`config.mk`:
```
export PLATFORM = asap7
export DESIGN_NAME = instr_fetch
export DESIGN_NICKNAME = d
export VERILOG_FILES = /design/src/rtl/mips_pkg.sv /design/src/rtl/next_pc_sel.sv /design/src/rtl/instr_fetch.sv
export SDC_FILE = /design/constraint.sdc
export NUM_CORES = 1
export LEC_CHECK = 0
export ABC_AREA = 0
export BUFFER_PORTS_ARGS = -buffer_cell BUFx2_ASAP7_75t_R
export CORE_ASPECT_RATIO = 1.2
export CORE_MARGIN = 1
export CORE_UTILIZATION = 45
export CORNER = BC
export CTS_CLUSTER_DIAMETER = 8
export CTS_CLUSTER_SIZE = 20
export DETAILED_ROUTE_END_ITERATION = 10
export GPL_TIMING_DRIVEN = 0
export PLACE_DENSITY_LB_ADDON = 0.25
export SYNTH_ARGS = -nofsm -noshare
export SYNTH_HDL_FRONTEND = slang
export SYNTH_HIERARCHICAL = 1
export SYNTH_MINIMUM_KEEP_SIZE = 0
export SYNTH_SLANG_ARGS = --single-unit
```
`constraint.sdc`:
```
# times in ps, capacitances in fF
create_clock -name clk -period 400 [get_ports clk]
set_input_delay 120 -clock clk [delete_from_list [all_inputs] [get_ports clk]]
set_output_delay 120 -clock clk [all_outputs]
set_load 0.5 [all_outputs]
```
`src/rtl/mips_pkg.sv`:
```
// Shared opcode/funct encodings, fetch FSM states and the default reset PC
// for the instruction fetch front end.
package mips_pkg;

    localparam logic [5:0] OP_R_TYPE = 6'h00;
    localparam logic [5:0] OP_J      = 6'h02;
    localparam logic [5:0] OP_JAL    = 6'h03;
    localparam logic [5:0] OP_BEQ    = 6'h04;
    localparam logic [5:0] OP_BNE    = 6'h05;
    localparam logic [5:0] FUNCT_JR  = 6'h08;

    localparam logic [31:0] DEFAULT_RESET_PC = 32'h0000_0000;

    typedef enum logic [1:0] {
        ST_IDLE  = 2'd0,
        ST_FETCH = 2'd1,
        ST_EXEC  = 2'd2
    } fetch_state_t;

endpackage

```
`src/rtl/next_pc_sel.sv`:
```
// Next-PC select: jump_reg > jump > taken branch > sequential; purely combinational,
// zero latency, no backpressure (result is consumed only when the fetch FSM leaves EXEC).
module next_pc_sel
    import mips_pkg::*;
(
    input  logic [31:0] pc_plus4,
    input  logic [25:0] instr_lo,
    input  logic        branch,
    input  logic        branch_not,
    input  logic        jump,
    input  logic        jump_reg,
    input  logic        alu_zero,
    input  logic [31:0] jr_target,
    output logic [31:0] next_pc,
    output logic        misalign
);

    logic        taken;
    logic [31:0] br_off;

    always_comb begin
        taken    = (branch & alu_zero) | (branch_not & ~alu_zero);
        br_off   = {{14{instr_lo[15]}}, instr_lo[15:0], 2'b00};
        misalign = jump_reg & (jr_target[1:0] != 2'b00);

        if (jump_reg) begin
            next_pc = {jr_target[31:2], 2'b00};
        end else if (jump) begin
            next_pc = {pc_plus4[31:28], instr_lo, 2'b00};
        end else if (taken) begin
            next_pc = pc_plus4 + br_off;
        end else begin
            next_pc = pc_plus4;
        end
    end

endmodule

```
`src/rtl/instr_fetch.sv`:
```
// PC owner and imem req/ack fetcher; ack in cycle N gives instr_valid in N+1, 2 cycles/instr minimum.
// imem_req is held until ack; stall holds EXEC (instr_valid stays high, pc/instr frozen).
module instr_fetch
    import mips_pkg::*;
#(
    parameter logic [31:0] RESET_PC = DEFAULT_RESET_PC
) (
    input  logic        clk,
    input  logic        rst_n,
    output logic        imem_req,
    output logic [31:0] imem_addr,
    input  logic        imem_ack,
    input  logic [31:0] imem_rdata,
    input  logic        stall,
    input  logic        branch,
    input  logic        branch_not,
    input  logic        jump,
    input  logic        jump_reg,
    input  logic        alu_zero,
    input  logic [31:0] jr_target,
    output logic [31:0] instr,
    output logic        instr_valid,
    output logic [31:0] pc,
    output logic [31:0] pc_plus4,
    output logic        align_err
);

    fetch_state_t state_q, state_d;
    logic [31:0]  pc_q, pc_d;
    logic [31:0]  instr_q, instr_d;
    logic         vld_q, vld_d;
    logic         req_q, req_d;
    logic         align_err_q, align_err_d;

    logic [31:0]  next_pc;
    logic         misalign;

    assign pc_plus4 = pc_q + 32'd4;

    next_pc_sel u_next_pc_sel (
        .pc_plus4   (pc_plus4),
        .instr_lo   (instr_q[25:0]),
        .branch     (branch),
        .branch_not (branch_not),
        .jump       (jump),
        .jump_reg   (jump_reg),
        .alu_zero   (alu_zero),
        .jr_target  (jr_target),
        .next_pc    (next_pc),
        .misalign   (misalign)
    );

    always_comb begin
        state_d     = state_q;
        pc_d        = pc_q;
        instr_d     = instr_q;
        vld_d       = vld_q;
        req_d       = req_q;
        align_err_d = align_err_q;

        case (state_q)
            ST_IDLE: begin
                state_d = ST_FETCH;
                req_d   = 1'b1;
            end
            ST_FETCH: begin
                // rdata is only trusted on an ack while a request is outstanding
                if (imem_ack) begin
                    instr_d = imem_rdata;
                    req_d   = 1'b0;
                    vld_d   = 1'b1;
                    state_d = ST_EXEC;
                end
            end
            ST_EXEC: begin
                if (!stall) begin
                    pc_d        = next_pc;
                    vld_d       = 1'b0;
                    req_d       = 1'b1;
                    align_err_d = align_err_q | misalign;
                    state_d     = ST_FETCH;
                end
            end
            default: begin
                state_d = ST_IDLE;
                req_d   = 1'b0;
                vld_d   = 1'b0;
            end
        endcase
    end

    always_ff @(posedge clk or negedge rst_n) begin
        if (!rst_n) begin
            state_q     <= ST_IDLE;
            pc_q        <= RESET_PC;
            instr_q     <= 32'h0;
            vld_q       <= 1'b0;
            req_q       <= 1'b0;
            align_err_q <= 1'b0;
        end else begin
            state_q     <= state_d;
            pc_q        <= pc_d;
            instr_q     <= instr_d;
            vld_q       <= vld_d;
            req_q       <= req_d;
            align_err_q <= align_err_d;
        end
    end

    assign imem_req    = req_q;
    assign imem_addr   = pc_q;
    assign instr       = instr_q;
    assign instr_valid = vld_q;
    assign pc          = pc_q;
    assign align_err   = align_err_q;

endmodule

```
==> impl_results.rst <==
.. list-table::
   :header-rows: 1

   * - Metric
     - Value
   * - Outcome
     - finished clean
   * - Top delay family on crit path
     - simple AND/OR/NAND/NOR gates
   * - Period minus WS final
     - approximately 400 ps
   * - Final estimated routing congestion in global placement
     - between 0.6 and 0.7
   * - Top_reg_cell synth
     - DFFASRHQNx1
   * - Final number of setup-violating endpoints
     - 0
   * - Via count of the first global-routing pass
     - 7900
   * - TritonCTS Sinks
     - slightly below 70
   * - Pin count of the biggest net entering global routing
     - a little under 70
   * - Worst Tran Pin Value
     - roughly 250 ps
   * - Buffer levels on the longest clock path
     - 2
   * - Relative slew margins
     - 0.206
   * - Total of max-cap violations
     - 0
   * - Routed vias
     - approximately 8700
   * - Antenna diode count
     - 0
   * - Final-layout setup total negative slack
     - 0 ps
   * - Worst setup slack after placement
     - -28.9 ps
   * - Aggregate global routing overflow
     - 0
   * - Synth Instances
     - just over 800
   * - Effective utilization at floorplan
     - 0.461
   * - Die Span Y
     - approximately 18 µm
   * - Class of the most critical setup path
     - register to register
   * - Standard-cell row count
     - between 50 and 60
   * - Final antenna-violating net count
     - 0
   * - Kind of end point of the critical path
     - register
   * - Delay contributed by the slowest stage of the critical path
     - about 44 ps
   * - Number of detailed-routing iterations run before antenna repair
     - 4
   * - Overall die width
     - approximately 16 µm
   * - Total CTS buffers
     - 9
   * - TritonCTS clock tree
     - built
   * - # H-tree levels
     - 3
   * - Count of filler cells inserted in the layout
     - roughly 1300
   * - Share of the clock period used by the worst path
     - 0.983
   * - Vias/cell
     - ~7.0
   * - Area taken by flip-flops and latches
     - 25.8 µm²
   * - Post-Syn Area per Cell
     - 0.121 µm²
   * - Nets@finish
     - 1191
   * - Fraction of layout cells with a size suffix above 1
     - 0.447
   * - Detailed placer's ending HPWL
     - about 2200 µm
   * - Number of distinct library cell variants in the gate-level netlist after synthesis
     - between 40 and 50
   * - DRC violations left
     - 0
   * - Worst Setup Start Kind
     - register
   * - Core area
     - 215 µm²
   * - Worst hold margin
     - 46.5 ps
   * - Share of the yosys chip area belonging to registers
     - 0.260
   * - Setup repair after global routing missed its margin
     - false
   * - Cells along the critical path
     - OR4x2 -> OR3x2 -> OR2x2 -> BUFx6f -> NOR2x1 -> XNOR2x2 -> BUFx4f -> INVx1 -> AND3x1 -> OA21x2 -> NOR2x1 -> OR3x1 -> OR4x1 -> NAND3x1 -> AO31x2 -> AO21x1
   * - Final hold violations
     - 0
   * - Area used by multi-input combinational logic
     - about 63 µm²
   * - Power per Cell Area
     - about 25000 mW/mm²
   * - Leakage power
     - a little under 70 nW
   * - Post-route setup slack
     - just under 7 ps
   * - Final setup skew
     - around 3.5 ps
   * - Synthesis-stage register bit count
     - 68
   * - All-Layer GR Usage
     - 0.112
   * - Most Frequent Cell on Critical Path
     - NOR2x1
   * - Final Slew Violations
     - 0
   * - Hold buffers post-CTS
     - 0
   * - Area of the die
     - between 200 and 300 µm²
   * - FMAX
     - roughly 2500 MHz
   * - Critical path required time
     - around 430 ps
   * - Class of the tightest hold or removal check
     - register to register
   * - Clock-pin slew reported for the worst setup and hold paths after clock tree synthesis
     - 16 ps
   * - Total Routed Length
     - around 2700 µm
   * - Crit-path max FO
     - 10
   * - Worst supply voltage drop on vdd
     - 6.46 mV
   * - Arrival time worst endpoint
     - 426 ps
   * - Count of boundary I/O pins
     - a little over 200
   * - Asr flop ratio synth
     - 1.00
   * - Port Buffer Count
     - 202
   * - Number of design-rule violations left by the first detailed-router iteration
     - between 200 and 250
   * - Mapped Area
     - between 90 and 100 µm²
   * - Wire length per cell
     - 2.14 µm
   * - Syn-to-layout area delta
     - 24.6%
   * - Insertion delay to the later sink of the worst-skew pair
     - ~48 ps
   * - Wire length of the first global-routing pass
     - approximately 4100 µm
   * - CTS Root Buffer Type
     - BUFx4
   * - Number of warning messages in the yosys log
     - 33
   * - Critical-path top delay cell
     - DFFASRHQNx1
   * - Crit path buf inv count
     - 3
[cell families after synthesis]
logic type | share of synthesized area
and+or+nand+nor | 0.255
AOI/OAI and AO/OA | 0.266
buffers and inverters | 0.107
DFF | 0.260
xor gates and xnor gates | 0.100
adders and majority gates | 0.0113
other | 0.000441
[final timing paths]
check	startpoint	to	slack, ps	cells past startpoint
max	imem_addr[5]	imem_addr[28]	7	16
min	align_err	align_err	46	2
max reg2reg	imem_addr[5]	imem_addr[28]	7	16
min reg2reg	align_err	align_err	46	2
max in group asynchronous	rst_n	imem_addr[15]	229	1
min in group asynchronous	rst_n	instr[28]	114	1
[cell type report]
class | count | share of cell area
Clock inverter | 1 | 0.000590
Sequential cell | 68 | 0.209
Buffer | 88 | 0.0553
Inverter | 90 | 0.0319
Timing Repair Buffer | 217 | 0.130
Tie cell | 68 | 0.0241
Clock buffer | 14 | 0.0125
Tap cell | 118 | 0.0279
Multi-Input combinational cell | 575 | 0.509
[per-stage QoR]
step,cell area [µm²],util,total power [W],instances
floorplan,102,-,0.00239,889
global placement,120,0.559,0.00288,1209
detailed placement,120,0.559,0.00289,1209
CTS,123,0.570,0.00310,1233
global route,123,0.574,0.00324,1239
finish,123,0.574,0.00312,1239
[synthesized netlist by cell type (2+ instances only)]
cell | instances | share of area
OR4x2 | 2 | 0.0024
BUFx3 | 6 | 0.0053
OR4x1 | 21 | 0.022
AND2x2 | 32 | 0.028
AO21x1 | 113 | 0.10
OR2x2 | 17 | 0.015
AO32x1 | 7 | 0.0082
NOR3x1 | 4 | 0.0065
AO211x2 | 2 | 0.0047
BUFx6f | 2 | 0.0029
XNOR2x1 | 8 | 0.014
AO221x1 | 23 | 0.034
MAJx2 | 7 | 0.0093
OA22x2 | 12 | 0.018
AND4x2 | 3 | 0.0035
OR3x1 | 28 | 0.025
OR3x2 | 3 | 0.0031
OA211x2 | 10 | 0.012
AO31x2 | 4 | 0.0094
AOI22x1 | 2 | 0.0029
NAND2x1 | 19 | 0.017
OAI21x1 | 5 | 0.0059
XOR2x2 | 17 | 0.028
OA31x2 | 5 | 0.011
INVx1 | 90 | 0.040
AND4x1 | 7 | 0.0072
DFFASRHQNx1 | 68 | 0.26
AOI211x1 | 4 | 0.0071
NOR2x1 | 83 | 0.073
XNOR2x2 | 33 | 0.053
BUFx2 | 80 | 0.059
AOI21x1 | 15 | 0.018
AND5x1 | 4 | 0.0047
AND3x1 | 40 | 0.035
AO22x1 | 5 | 0.0066
XOR2x1 | 3 | 0.0053
OA21x2 | 25 | 0.026
NAND3x1 | 3 | 0.0049
[state kept, by name, summed over array words and instances, names as in the netlist]
register / flops
align_err: 1
state_q: 2
instr_valid: 1
imem_addr: 32
instr: 32
[metal layers]
metal,track usage,wire length [µm],vias up
M6,0,0,0
M1,-,-,3301
M2,0.258,1000,4670
M4,0.0299,260,131
M7,0,0,-
M3,0.221,1260,622
M5,0.0391,129,0
[repair_timing]
action                                  CTS  global route
gates resized for setup                   1             8
pin swaps                                 2             4
endpoints found under the setup margin   24            13
setup buffers                             9             6
[tightest hold or removal path, stage by stage, from the launching register on]
cell	delay, ps
DFFASRHQNx1	39
INVx1	8
AO21x1	13
[power by group]
part           leakage (nW)  internal, W  switching (W)
clock                  1.24    0.0000922      0.0000881
combinational          59.2      0.00128        0.00110
sequential             7.84     0.000442       0.000125
[layout by cell type, fill, tap and decap left out, drive strengths merged, types with 10 or more instances in the layout]
| master | netlist | final |
|---|---|---|
| BUF | 88 | 319 |
| OA22 | 12 | 12 |
| AO221 | 24 | 24 |
| AO21 | 114 | 114 |
| NOR2 | 83 | 83 |
| OR4 | 23 | 23 |
| DFFASRHQN | 68 | 68 |
| NAND2 | 19 | 19 |
| INV | 90 | 91 |
| AND4 | 10 | 10 |
| AND2 | 32 | 32 |
| AOI21 | 15 | 15 |
| OA21 | 25 | 25 |
| AND3 | 41 | 41 |
| OA211 | 10 | 10 |
| OR2 | 18 | 18 |
| XNOR2 | 41 | 41 |
| XOR2 | 20 | 20 |
| TIEHI | 1 | 68 |
| OR3 | 32 | 32 |
(Power assumes the default switching activity.)
